### src/rtl/pc_seq_pkg.sv
// Shared types and constants for the program-counter sequencer.
// Includes the RUN/TRAP state type, the trap cause codes and the default trap vector.
package pc_seq_pkg;

    typedef enum logic [0:0] {
        RUN  = 1'b0,
        TRAP = 1'b1
    } pc_state_e;

    localparam logic [1:0] CAUSE_NONE  = 2'd0;
    localparam logic [1:0] CAUSE_EXT   = 2'd1;
    localparam logic [1:0] CAUSE_ALIGN = 2'd2;

    localparam logic [31:0] EXC_VEC_DFLT = 32'h0000_0080;

endpackage

### src/rtl/pc_src_mux.sv
// NUM_SRC:1 next-PC candidate selector over a flattened input bus.
// A selector value with no matching slot falls back to slot 0.
module pc_src_mux #(
    parameter int WIDTH   = 32,
    parameter int NUM_SRC = 4,
    parameter int SEL_W   = (NUM_SRC > 1) ? $clog2(NUM_SRC) : 1
) (
    input  logic [SEL_W-1:0]         sel,
    input  logic [NUM_SRC*WIDTH-1:0] src_in,
    output logic [WIDTH-1:0]         out
);

    always_comb begin
        out = src_in[0 +: WIDTH];
        for (int k = 1; k < NUM_SRC; k++) begin
            if (sel == SEL_W'(k)) begin
                out = src_in[k*WIDTH +: WIDTH];
            end
        end
    end

endmodule

### src/rtl/pc_sequencer.sv
// Program-counter unit: owns the PC, picks the next PC, applies beq/bne write enables,
// and takes precise traps for external requests and misaligned targets.
//
// state | meaning
// RUN   | normal operation; trap requests, ERET and PC writes are evaluated
// TRAP  | one-cycle trap pulse; pc sits at EXC_VEC and all requests are ignored
module pc_sequencer
    import pc_seq_pkg::*;
#(
    parameter int               WIDTH     = 32,
    parameter int               NUM_SRC   = 4,
    parameter int               SEL_W     = (NUM_SRC > 1) ? $clog2(NUM_SRC) : 1,
    parameter logic [WIDTH-1:0] RESET_VEC = '0,
    parameter logic [WIDTH-1:0] EXC_VEC   = WIDTH'(EXC_VEC_DFLT),
    parameter int               ALIGN     = 2
) (
    input  logic                     clk,
    input  logic                     reset,
    input  logic [SEL_W-1:0]         PCSource,
    input  logic [NUM_SRC*WIDTH-1:0] src_in,
    input  logic                     PCWrite,
    input  logic                     PCWriteCond,
    input  logic                     BranchNe,
    input  logic                     Zero,
    input  logic                     ExcReq,
    input  logic                     Eret,
    output logic [WIDTH-1:0]         pc,
    output logic [WIDTH-1:0]         epc,
    output logic [WIDTH-1:0]         badaddr,
    output logic [1:0]               cause,
    output logic                     trap,
    output logic [7:0]               trap_cnt
);

    // Mask form avoids a zero-width slice when the alignment check is disabled.
    localparam logic [WIDTH-1:0] ALIGN_MASK =
        (ALIGN == 0) ? '0 : ((WIDTH'(1) << ALIGN) - WIDTH'(1));

    pc_state_e        state_q, state_d;
    logic [WIDTH-1:0] pc_q, pc_d;
    logic [WIDTH-1:0] epc_q, epc_d;
    logic [WIDTH-1:0] badaddr_q, badaddr_d;
    logic [1:0]       cause_q, cause_d;
    logic [7:0]       trap_cnt_q, trap_cnt_d;

    logic [WIDTH-1:0] next_pc;
    logic             take;
    logic             mis;
    logic [7:0]       trap_cnt_inc;

    pc_src_mux #(
        .WIDTH   (WIDTH),
        .NUM_SRC (NUM_SRC),
        .SEL_W   (SEL_W)
    ) u_src_mux (
        .sel    (PCSource),
        .src_in (src_in),
        .out    (next_pc)
    );

    assign take         = PCWrite | (PCWriteCond & (Zero ^ BranchNe));
    assign mis          = take & ((next_pc & ALIGN_MASK) != '0);
    assign trap_cnt_inc = (trap_cnt_q == 8'hFF) ? trap_cnt_q : trap_cnt_q + 8'd1;

    always_comb begin
        state_d    = state_q;
        pc_d       = pc_q;
        epc_d      = epc_q;
        badaddr_d  = badaddr_q;
        cause_d    = cause_q;
        trap_cnt_d = trap_cnt_q;
        case (state_q)
            RUN: begin
                if (ExcReq) begin
                    epc_d      = pc_q;
                    cause_d    = CAUSE_EXT;
                    pc_d       = EXC_VEC;
                    trap_cnt_d = trap_cnt_inc;
                    state_d    = TRAP;
                end else if (Eret) begin
                    pc_d    = epc_q;
                    cause_d = CAUSE_NONE;
                end else if (mis) begin
                    epc_d      = pc_q;
                    badaddr_d  = next_pc;
                    cause_d    = CAUSE_ALIGN;
                    pc_d       = EXC_VEC;
                    trap_cnt_d = trap_cnt_inc;
                    state_d    = TRAP;
                end else if (take) begin
                    pc_d = next_pc;
                end
            end
            TRAP: begin
                state_d = RUN;
            end
        endcase
    end

    always_ff @(posedge clk) begin
        if (reset) begin
            state_q    <= RUN;
            pc_q       <= RESET_VEC;
            epc_q      <= '0;
            badaddr_q  <= '0;
            cause_q    <= CAUSE_NONE;
            trap_cnt_q <= '0;
        end else begin
            state_q    <= state_d;
            pc_q       <= pc_d;
            epc_q      <= epc_d;
            badaddr_q  <= badaddr_d;
            cause_q    <= cause_d;
            trap_cnt_q <= trap_cnt_d;
        end
    end

    assign pc       = pc_q;
    assign epc      = epc_q;
    assign badaddr  = badaddr_q;
    assign cause    = cause_q;
    assign trap     = (state_q == TRAP);
    assign trap_cnt = trap_cnt_q;

endmodule

### config.mk
export PLATFORM = asap7
export DESIGN_NAME = pc_sequencer
export DESIGN_NICKNAME = d
export VERILOG_FILES = /design/src/rtl/pc_seq_pkg.sv /design/src/rtl/pc_src_mux.sv /design/src/rtl/pc_sequencer.sv
export SDC_FILE = /design/constraint.sdc
export NUM_CORES = 1
export LEC_CHECK = 0
export BUFFER_PORTS_ARGS = -buffer_cell BUFx2_ASAP7_75t_R
export CAP_MARGIN = 0
export CORE_MARGIN = 1
export CORE_UTILIZATION = 53
export CORNER = TC
export CTS_BUF_LIST = BUFx8_ASAP7_75t_R
export CTS_CLUSTER_SIZE = 8
export DETAILED_ROUTE_END_ITERATION = 7
export PLACE_DENSITY = 0.84
export SYNTH_ARGS = -nofsm -noshare
export SYNTH_HDL_FRONTEND = slang
export SYNTH_SLANG_ARGS = --single-unit
### constraint.sdc
# times in ps, capacitances in fF
create_clock -name clk -period 340 [get_ports clk]
set_input_delay 17 -clock clk [delete_from_list [all_inputs] [get_ports clk]]
set_output_delay 17 -clock clk [all_outputs]
set_load 1 [all_outputs]
* After elaboration in Yosys (flattened, before gate mapping)
Cells that the tools add are included.
Word-level totals: bits of input ports 138, logic and storage cells 48, output and inout bits 107, register bits 107
Cells by class: eq/ne operators 5, add/subtract/negate cells 1, bitwise gates (word level) 7, muxes and demuxes 21, reductions and logical operators 8
Operator list (number):
- 32-bit two-way mux | 10
- 8-bit two-way mux | 4
- 32-bit nonzero test | 1
- 8-bit by 1-bit adder with 8-bit output, second input constant | 1
- 8-bit equality test, second input constant | 1
- 2-bit two-way mux | 3
- 2-bit equality test, second input constant | 2
- 2-bit AND reduction | 2
- 4-bit AND reduction | 1
- 4-bit nonzero test | 1
- 1-bit two-way mux | 3
- 1-bit NOT | 3
- 3-bit AND reduction | 1
- 3-bit nonzero test | 1
- 1-bit bitwise AND | 2
- 2-bit by 1-bit equality test with 1-bit output, second input constant | 1
- 2-bit != test, second input constant | 1
- 1-bit one-hot mux with 2 select lines | 1
- 2-bit nonzero test | 1
- 1-bit bitwise OR | 1
- 1-bit bitwise XOR | 1

* Logic depth before layout (Yosys ltp)
Gate-level depths: netlist of the first run.
depth in word-level cells 10, mapped depth 9, depth with buffers taken out 6

* Modules after synthesis
Synthesis of the first run repeated with hierarchy kept, for this count alone.
Second synthesis, totals: cell total of the unflattened synthesis 751, area total of the unflattened synthesis 90.148 um2
Modules (own cells, without submodules):
- pc_sequencer | cells an instance 506, sequential area each 31.201 um2, area each 66.718 um2, times used 1
- pc_src_mux | cells an instance 245, sequential area each 0.000 um2, area each 23.430 um2, times used 1

* Worst setup path before layout of the first run
No wires, ideal clock.
path type register -> register, start point register trap_cnt_q[0] (netlist: trap_cnt[0]), end point register trap_cnt_q[4] (netlist: trap_cnt[4]), setup time 20.3 ps, buffers on the path 1, data required time 319.7 ps, path slack 39.5 ps, data arrival time 280.2 ps, clock period less this slack 300.5 ps, cell stages (with the launch flop) 8, cells stage by stage DFFHQNx1 -> OR4x1 -> OR5x1 -> AND4x1 -> AO32x1 -> BUFx3 -> NAND2x1 -> AND3x1
Between the ends: word-level cells in the longest chain between the ends 5, elaborated cells between the ends (all ways) 6, classes of those cells add/sub (1); eq/ne (1); mux (4)
Ends and longest elaborated chain:
- start, declared | RTL line pc_sequencer.sv:44 | logic [7:0] trap_cnt_q, trap_cnt_d;
- start signal, assigned | RTL line pc_sequencer.sv:114 | trap_cnt_q <= trap_cnt_d;
- 8-bit by 1-bit adder with 8-bit output or 8-bit equality test (tied branches) | RTL line pc_sequencer.sv:63 | assign trap_cnt_inc = (trap_cnt_q == 8'hFF) ? trap_cnt_q : trap_cnt_q + 8'd1;
- 8-bit two-way mux * | RTL line pc_sequencer.sv:63
- 8-bit two-way mux | RTL line pc_sequencer.sv:83 | end else if (mis) begin
- 8-bit two-way mux | RTL line pc_sequencer.sv:80 | end else if (Eret) begin
- 8-bit two-way mux * | RTL line pc_sequencer.sv:74 | if (ExcReq) begin
Every way passes the cells marked *; elsewhere a longest branch is shown, timed or not. The select of a mux whose other input is x is not followed. A chain may end at the register's enable or synchronous reset.

* Worst setup path in the final report of the first run
start point register trap_cnt_q[1] (netlist: trap_cnt[1]), end point register trap_cnt_q[4] (netlist: trap_cnt[4])
The elaborated chain is that of the path after synthesis.

==> results of run 1 <==
==> synth_stat cells, drive strengths merged, types with 3 or more instances <==
library cell / n
OA21: 34
DFFHQN: 107
BUF: 58
OR4: 3
INV: 144
AND2: 7
AO211: 4
OA211: 91
OR2: 31
AO21: 73
OAI21: 61
AOI21: 35
AND4: 4
NOR2: 5
AND3: 4
OR3: 5
NAND2: 67
==> layer usage <==
layer,GRT usage,wire [um],part of all wire,vias to the layer above
M1,-,-,-,2890
M6,0,0,0,0
M4,0.0704,356,0.16,129
M3,0.217,936,0.43,580
M5,0.0411,113,0.051,0
M2,0.273,790,0.36,3784
M7,0,0,0,-
==> layout make-up <==
type	count	area [um2]	area share
Sequential cell	107	31.2	0.291
Multi-Input combinational cell	432	45.1	0.420
Timing Repair Buffer	265	20.0	0.186
Clock inverter	6	0.423	0.00394
Tap cell	94	2.74	0.0255
Clock buffer	9	1.57	0.0147
Inverter	144	6.33	0.0590
==> worst max-delay path: cells and delay by family (launching register included) <==
family | cells | cell delay (ps)
simple gates | 5 | 183
compound gates | 1 | 59
flops | 1 | 61
==> logic make-up (layout without fill, tap and decap cells) <==
logic type,Yosys count,count (layout),share of synthesized area
and+or+nand+nor,128,128,0.132
buffers and inverters,202,424,0.124
DFF,107,107,0.358
AOI/OAI and AO/OA,302,302,0.381
xor gates and xnor gates,2,2,0.00385
==> state kept, by name, indices dropped and copies added, names as in the netlist <==
name      cells
badaddr      32
trap_cnt      8
epc          32
trap          1
cause         2
pc           32
==> through the flow <==
| stage | cell area (um2) | power [mW] | setup WS (ps) |
|---|---|---|---|
| after floorplan | 87.1 | 0.639 | 39.5 |
| after global placement | 105 | 0.720 | 27.5 |
| after detailed placement | 105 | 0.723 | 21.6 |
| after CTS | 107 | 0.935 | 24.2 |
| after global routing | 107 | 0.960 | 13.5 |
| final | 107 | 0.934 | 21.6 |
==> timing repair <==
action | 4_1_cts | 5_1_grt
hold buffers | 1 | 0
setup buffers | 0 | 0
endpoints found under the hold margin | 1 | 0
==> layout by cell type, fill, tap and decap left out, types with 2 or more instances in the layout <==
cell        n
AO211x2     4
NAND2x1    67
NOR2x1      5
AOI21x1    35
DFFHQNx1  107
INVx3       2
OAI21x1    61
INVx1     144
AO21x1     72
OA21x2     34
AND4x1      4
INVx2       2
BUFx6f      4
AND3x1      4
OR3x1       5
OR2x2      31
BUFx8       9
AND2x2      7
BUFx3      15
OR4x1       3
BUFx2     245
OA211x2    91
==> power by group <==
group | internal, mW | switching, mW | total [mW]
registers | 0.416 | 0.0216 | 0.438
clock network | 0.0973 | 0.128 | 0.225
logic | 0.134 | 0.137 | 0.271
total | 0.648 | 0.286 | 0.934
==> worst min-delay path by stage <==
stage               depth (start not counted)       end  slack, ps
floorplan                                   2  cause[0]         32
global route                                4  cause[0]         15
global placement                            1    epc[7]         52
detailed placement                          1    epc[7]         53
CTS                                         4  cause[0]         12
finish                                      4  cause[0]         12
==> flow_summary.yaml, run 1 <==
run_status:
  status: "complete, no violations"
yosys:
  ys_ff_latch: 107
  syn_avg_cell_area_um2: 0.118
  synthArstFlopShare: 0
  yosys-top-cells-area: "DFFHQNx1 36%, OA211x2 12%, OAI21x1 8.2%, AO21x1 7.3%, INVx1 7.2%"
  synth_cell_types: 27
  syn_area_um2: 87.1
  yosysTopAreaCellShare: 0.358
  synth_cells: 741
  synth_flop_cell: "DFFHQNx1"
  yosysTopAreaCell: "DFFHQNx1"
  synth_nets: 879
  yosysSeqAreaShare: 0.358
  yosys_warnings: 1
worst_setup_path:
  timing.rr.start: "trap_cnt[1]"
  cp-endpoint: "trap_cnt[4]"
  rrSetupSlack_ps: 22
  crit_slowest_cell: "DFFHQNx1"
  endpoint_kind: "flop"
  cp.required_ps: 383
  path_class: "flop to flop"
  crit_start: "trap_cnt[1]"
  rr_worst_depth: 6
  cp_cell_sequence: "OR4x1 > OR5x1 > AND4x1 > AO32x1 > NAND2x1 > AND3x1"
  crit_arrival_ps: 362
  crit_fanout: 10
  r2r-end: "trap_cnt[4]"
  critPathMaxStageDelay_ps: 61
  cp-start-kind: "flop"
die:
  dieHeight_um: 14.8
  start_util: 0.539
  rows: 47
  top_level_ports: 245
  die_x_um: 14.8
  core_area_um2: 162
  dieArea_um2: 220
clocking:
  htree_levels: 3
  clockBufferDepth: 2
  path_clk_slew_ps: 20
  clock_latency_ps: 56
  cts_tree: "done"
  cts_sinks: 107
  cts-resized-gates: 0
  cts-root-buf: "BUFx8"
  cts_inserted_buffers: 9
grt:
  overflow: 0
  grt_util_all_layers: 0.122
  grt_pass1_wl_um: 3340
  grt_pass1_vias: 6784
  grt_max_degree: 61
sta:
  setup_viol: 0
  slew_viol_final: 0
  slew-limit-headroom: 0.504
  max_freq_mhz: 3140
  rsz0062_at_grt: "no"
  hold_viol: 0
  period_share: 0.936
  fin_crit_ps: 318
  skew_ps: 3.80
  tightest_slew_ps: 159
  setup_tns_ps: 0
  timing.hold.ws_ps: 12.2
detailed_routing:
  firstDrtPassIters: 4
  wire_per_inst_um: 2.08
  drc_errors: 0
  drtIter0Drc: 154
  dr_total_vias: 7383
  wl_um: 2200
  drtAntennaViolNets: 0
  vias_per_cell: 6.98
placement:
  place_inst: 1041
  dp_hpwl_um: 1720
  gp_congestion: 0.578
  place.port_buffers: 244
final_layout:
  num-nets-final: 1097
  area_growth_pct: 23.2
  antenna_cells: 0
  post-route-util: 0.664
  fillers: 905
  finalNonFillerCells: 1057
  drive_gt1_frac: 0.468
pwr:
  p_per_area_nw_per_um2: 8700
  vdd_ir_drop_max_mv: 2.92
  cellLeakagePower_nw: 93.8
hold_path:
  worstHoldStart: "ExcReq"
  hp-class: "input pin to flop"
flow_run:
  max_cap_violations: 0
No activity file was read; power rests on OpenSTA's default activity.
==> inputs of run 2 (changes only) <==
--- a/config.mk
+++ b/config.mk
@@ -7,13 +7,15 @@
 export LEC_CHECK = 0
 export BUFFER_PORTS_ARGS = -buffer_cell BUFx2_ASAP7_75t_R
 export CAP_MARGIN = 0
+export CELL_PAD_IN_SITES_DETAIL_PLACEMENT = 0
+export CELL_PAD_IN_SITES_GLOBAL_PLACEMENT = 2
 export CORE_MARGIN = 1
-export CORE_UTILIZATION = 53
+export CORE_UTILIZATION = 31
 export CORNER = TC
 export CTS_BUF_LIST = BUFx8_ASAP7_75t_R
 export CTS_CLUSTER_SIZE = 8
 export DETAILED_ROUTE_END_ITERATION = 7
-export PLACE_DENSITY = 0.84
+export PLACE_DENSITY_LB_ADDON = 0.1
 export SYNTH_ARGS = -nofsm -noshare
 export SYNTH_HDL_FRONTEND = slang
 export SYNTH_SLANG_ARGS = --single-unit
==> flow_summary.yaml, run 2 (synthesis results as in run 1) <==
detailed_routing:
  firstDrtPassIters: 4
  vias_per_cell: 6.68
  m2Wirelength_um: 1050
  wl_m3_um: 1100
  wl_m4_um: 312
  drc_errors: 0
  wl_um: 2600
  dr_total_vias: 7275
  drtIter0Drc: 102
  wire_per_inst_um: 2.39
  drtAntennaViolNets: 0
pwr:
  clkPwrFrac: 0.261
  combPwrFrac: 0.286
  vdd_ir_drop_max_mv: 4.19
  p_int_mw: 0.656
  p_sw_frac: 0.320
  cellLeakagePower_nw: 95.0
  power_switching_mw: 0.308
  p_per_area_nw_per_um2: 8840
  p_seq_frac: 0.453
worst_setup_path:
  cp-start-kind: "flop"
  crit_slowest_cell: "DFFHQNx1"
  cp_top_family: "simple AND/OR/NAND/NOR gates"
  critical_path_depth: 6
  critPathMaxStageDelay_ps: 61
  crit_arrival_ps: 352
  path_class: "flop to flop"
  crit_buf_inv: 0
  rr_worst_depth: 6
  endpoint_kind: "flop"
  crit_fanout: 10
  cp.required_ps: 385
  cp_cell_sequence: "OR4x1 > OR5x1 > AND4x1 > AO32x1 > NAND2x1 > AND3x1"
grt:
  grt_max_degree: 80
  grt_pass1_wl_um: 3870
  busiest_layer: "M2"
  grt_util_m2: 0.201
  m3_usage: 0.160
  grt_pass1_vias: 7016
  grt_util_all_layers: 0.0895
  use_m4: 0.0501
  overflow: 0
sta:
  setup_viol: 0
  timing.hold.ws_ps: 12.3
  rsz0062_at_grt: "no"
  slew-limit-headroom: 0.566
  hold_viol: 0
  fin_crit_ps: 307
  skew_ps: 4.10
  period_share: 0.902
  slew_viol_final: 0
  setup_tns_ps: 0
  tightest_slew_ps: 139
  max_freq_mhz: 3260
run_status:
  status: "complete, no violations"
die:
  die_x_um: 18.8
  top_level_ports: 245
  rows: 61
  core_area_um2: 275
  dieHeight_um: 18.8
  start_util: 0.317
  dieArea_um2: 352
clocking:
  cts_tree: "done"
  clockBufferDepth: 2
  cts_inserted_buffers: 9
  cts-root-buf: "BUFx8"
  path_clk_slew_ps: 21
  clock_latency_ps: 58
  cts_sinks: 107
  cts_setup_buffers: 0
  htree_levels: 3
final_layout:
  antenna_cells: 0
  layout_common_cells: "245 x BUFx2, 143 x INVx1, 107 x DFFHQNx1"
  num-nets-final: 1100
  drive_gt1_frac: 0.472
  area_growth_pct: 25.3
  final_common_cell: "BUFx2"
placement:
  place.port_buffers: 244
  dp_hpwl_um: 2070
  gp_congestion: 0.548
hold_path:
  holdPathStages: 4
  hp-class: "input pin to flop"
flow_run:
  max_cap_violations: 0
## run 2: worst paths after layout
path                from           to  slack (ps)
max          trap_cnt[1]  trap_cnt[4]          33
min              PCWrite     cause[1]          12
max reg2reg  trap_cnt[1]  trap_cnt[4]          33
min reg2reg       epc[7]       epc[7]          54
## run 2: layout make-up
type                            count  area, um2
Fill cell                        1493        166
Multi-Input combinational cell    432       45.1
Sequential cell                   107       31.2
Timing Repair Buffer              268       20.4
Inverter                          144       6.33
Tap cell                          122       3.56
Clock buffer                        9       1.57
Clock inverter                      7      0.962
## run 2: through the flow
step                cell area, um2  cells  worst slack (ps)  total power, mW   util
floorplan                     87.1    741              39.5            0.639      -
global placement               107   1072              35.0            0.729  0.388
detailed placement             107   1072              30.7            0.731  0.388
CTS                            109   1089              32.3            0.973  0.397
global route                   109   1089              22.8            0.997  0.397
finish                         109   1089              33.3            0.965  0.397
## run 2: worst min-delay path, stage by stage
cell     delay (ps)
BUFx2            16
AOI21x1          11
OR4x1            26
AOI21x1          13
## run 2: power groups by stage
stage	Clock, mW	Combinational [mW]	Sequential, mW
finish	0.252	0.276	0.437
global route	0.266	0.293	0.438
CTS	0.256	0.280	0.437
detailed placement	0	0.279	0.452
global placement	0	0.277	0.452
floorplan	0	0.190	0.449
## run 2: what timing repair did
item,CTS,global route
gates resized for setup,0,0
endpoints found under the setup margin,0,0
hold buffers,1,0
endpoints found under the hold margin,1,0
## run 2: routing by layer
layer,share of wire,vias to the layer above
M6,0,0
M2,0.41,3803
M5,0.052,0
M1,-,2897
M3,0.42,442
M4,0.12,133
M7,0,-
==> inputs of run 3 (changes only) <==
--- a/config.mk
+++ b/config.mk
@@ -5,16 +5,16 @@
 export SDC_FILE = /design/constraint.sdc
 export NUM_CORES = 1
 export LEC_CHECK = 0
-export BUFFER_PORTS_ARGS = -buffer_cell BUFx2_ASAP7_75t_R
 export CAP_MARGIN = 0
 export CELL_PAD_IN_SITES_DETAIL_PLACEMENT = 0
 export CELL_PAD_IN_SITES_GLOBAL_PLACEMENT = 2
 export CORE_MARGIN = 1
-export CORE_UTILIZATION = 31
+export CORE_UTILIZATION = 39
 export CORNER = TC
 export CTS_BUF_LIST = BUFx8_ASAP7_75t_R
 export CTS_CLUSTER_SIZE = 8
 export DETAILED_ROUTE_END_ITERATION = 7
+export DONT_BUFFER_PORTS = 1
 export PLACE_DENSITY_LB_ADDON = 0.1
 export SYNTH_ARGS = -nofsm -noshare
 export SYNTH_HDL_FRONTEND = slang
==> flow_summary.yaml, run 3 (synthesis results as in run 1) <==
pwr:
  p_sw_frac: 0.305
  power_switching_mw: 0.276
  combPwrFrac: 0.227
  clkPwrFrac: 0.288
  vdd_ir_drop_max_mv: 2.69
  p_per_area_nw_per_um2: 9970
  p_int_mw: 0.627
  cellLeakagePower_nw: 73.6
  power_mw: 0.903
  p_seq_frac: 0.484
grt:
  grt_max_degree: 96
  grt_util_m2: 0.213
  m3_usage: 0.173
  grt_pass1_vias: 5900
  grt_util_all_layers: 0.0969
  overflow: 0
  grt_pass1_wl_um: 3420
  busiest_layer: "M2"
  use_m4: 0.0583
sta:
  tightest_slew_ps: 172
  rsz0062_at_grt: "no"
  slew-limit-headroom: 0.462
  fin_crit_ps: 315
  layout_setup_ws_ps: 24.7
  slew_viol_final: 0
  hold_viol: 0
  period_share: 0.927
  max_freq_mhz: 3170
  setup_viol: 0
  skew_ps: 4.76
  setup_tns_ps: 0
final_layout:
  layout_common_cells: "142 x INVx1, 107 x DFFHQNx1, 91 x OA211x2"
  antenna_cells: 0
  drive_gt1_frac: 0.290
  multi_input_area_um2: 45.1
  post-route-util: 0.409
  final_area_um2: 90.5
  area_growth_pct: 3.92
  num-nets-final: 851
  regArea_um2: 31.2
  fillers: 1137
  final_common_cell: "INVx1"
run_status:
  status: "complete, no violations"
placement:
  gp_congestion: 0.566
  dp_slack_ps: 23.3
  post_dp_cell_area_um2: 87.5
  dp_hpwl_um: 1790
  place.port_buffers: 0
hold_path:
  holdPathStages: 2
  hold_end: "trap_cnt[1]"
  hp-class: "input pin to flop"
  worstHoldStart: "reset"
detailed_routing:
  wl_m3_um: 998
  wl_um: 2350
  m2Wirelength_um: 907
  dr_total_vias: 6369
  wire_per_inst_um: 2.84
  vias_per_cell: 7.69
  wl_m4_um: 312
  drtIter0Drc: 130
  drtAntennaViolNets: 0
  firstDrtPassIters: 4
  drc_errors: 0
worst_setup_path:
  r2r-end: "trap_cnt[4]"
  cp-start-kind: "flop"
  cp_cell_sequence: "OR4x1 > OR5x1 > AND4x1 > AO32x1 > NAND2x1 > AND3x1"
  crit_arrival_ps: 363
  critPathMaxStageDelay_ps: 62
  cp.required_ps: 388
  rr_worst_depth: 6
  path_class: "flop to flop"
  endpoint_kind: "flop"
  timing.rr.start: "trap_cnt[1]"
  rrSetupSlack_ps: 25
  crit_slowest_cell: "DFFHQNx1"
  crit_fanout: 10
clocking:
  path_clk_slew_ps: 23
  clock_latency_ps: 58
  cts_inserted_buffers: 9
  cts_sinks: 107
  htree_levels: 3
  clockBufferDepth: 2
  cts-root-buf: "BUFx8"
  cts_tree: "done"
  cts_setup_buffers: 0
die:
  die_x_um: 16.9
  start_util: 0.394
  dieHeight_um: 16.9
  top_level_ports: 245
  dieArea_um2: 287
  rows: 55
  core_area_um2: 221
flow_run:
  max_cap_violations: 0
-- run 3: changes by cell type in the layout (fill, tap and decap cells not counted), sizes merged --
cell / change
INV: -2
BUF: -247
-- run 3: routing by layer --
metal | part of all wire | up-vias
M1 | - | 2399
M2 | 0.39 | 3376
M3 | 0.42 | 462
M4 | 0.13 | 132
M5 | 0.057 | 0
M6 | 0 | 0
M7 | 0 | -
-- run 3: critical path: cells and delay by family (launching register included) --
kind / cells / cell delay [ps]
compound gates: 1 / 59
flops: 1 / 62
simple gates: 5 / 184
-- run 3: metrics by stage --
stage	hold WS, ps	std cells
6_report	3.90	828
5_1_grt	4.08	828
4_1_cts	2.41	828
3_5_place_dp	16.9	807
3_3_place_gp	17.0	807
2_1_floorplan	32.1	741
-- run 3: repair_timing --
item | in CTS | in global routing
setup endpoints to repair | 0 | 0
hold endpoints to repair | 38 | 0
gates resized for setup | 0 | 0
hold buffers | 5 | 0
-- run 3: area by class of cell --
type,count,share of cell area
clock inverter,5,0.00838
inverter,144,0.0699
timing repair buffer,19,0.0221
clock buffer,11,0.0213
tap,110,0.0354
multi-input combinational,432,0.498
sequential,107,0.345
-- run 3: worst max path at each step --
| stage | from | slack (ps) | endpoint | depth (start not counted) |
|---|---|---|---|---|
| global route | trap_cnt[1] | 18 | trap_cnt[4] | 6 |
| detailed placement | trap_cnt[1] | 23 | trap_cnt[4] | 6 |
| global placement | trap_cnt[1] | 27 | trap_cnt[2] | 6 |
| CTS | trap_cnt[1] | 26 | trap_cnt[4] | 6 |
| finish | trap_cnt[1] | 25 | trap_cnt[4] | 6 |
| floorplan | trap_cnt[0] | 40 | trap_cnt[4] | 7 |
-- run 3: power groups by stage --
stage | registers (mW) | clock network [mW] | logic, mW
floorplan | 0.449 | 0 | 0.190
global placement | 0.452 | 0 | 0.203
detailed placement | 0.452 | 0 | 0.204
CTS | 0.438 | 0.265 | 0.208
global route | 0.439 | 0.274 | 0.218
finish | 0.437 | 0.260 | 0.205
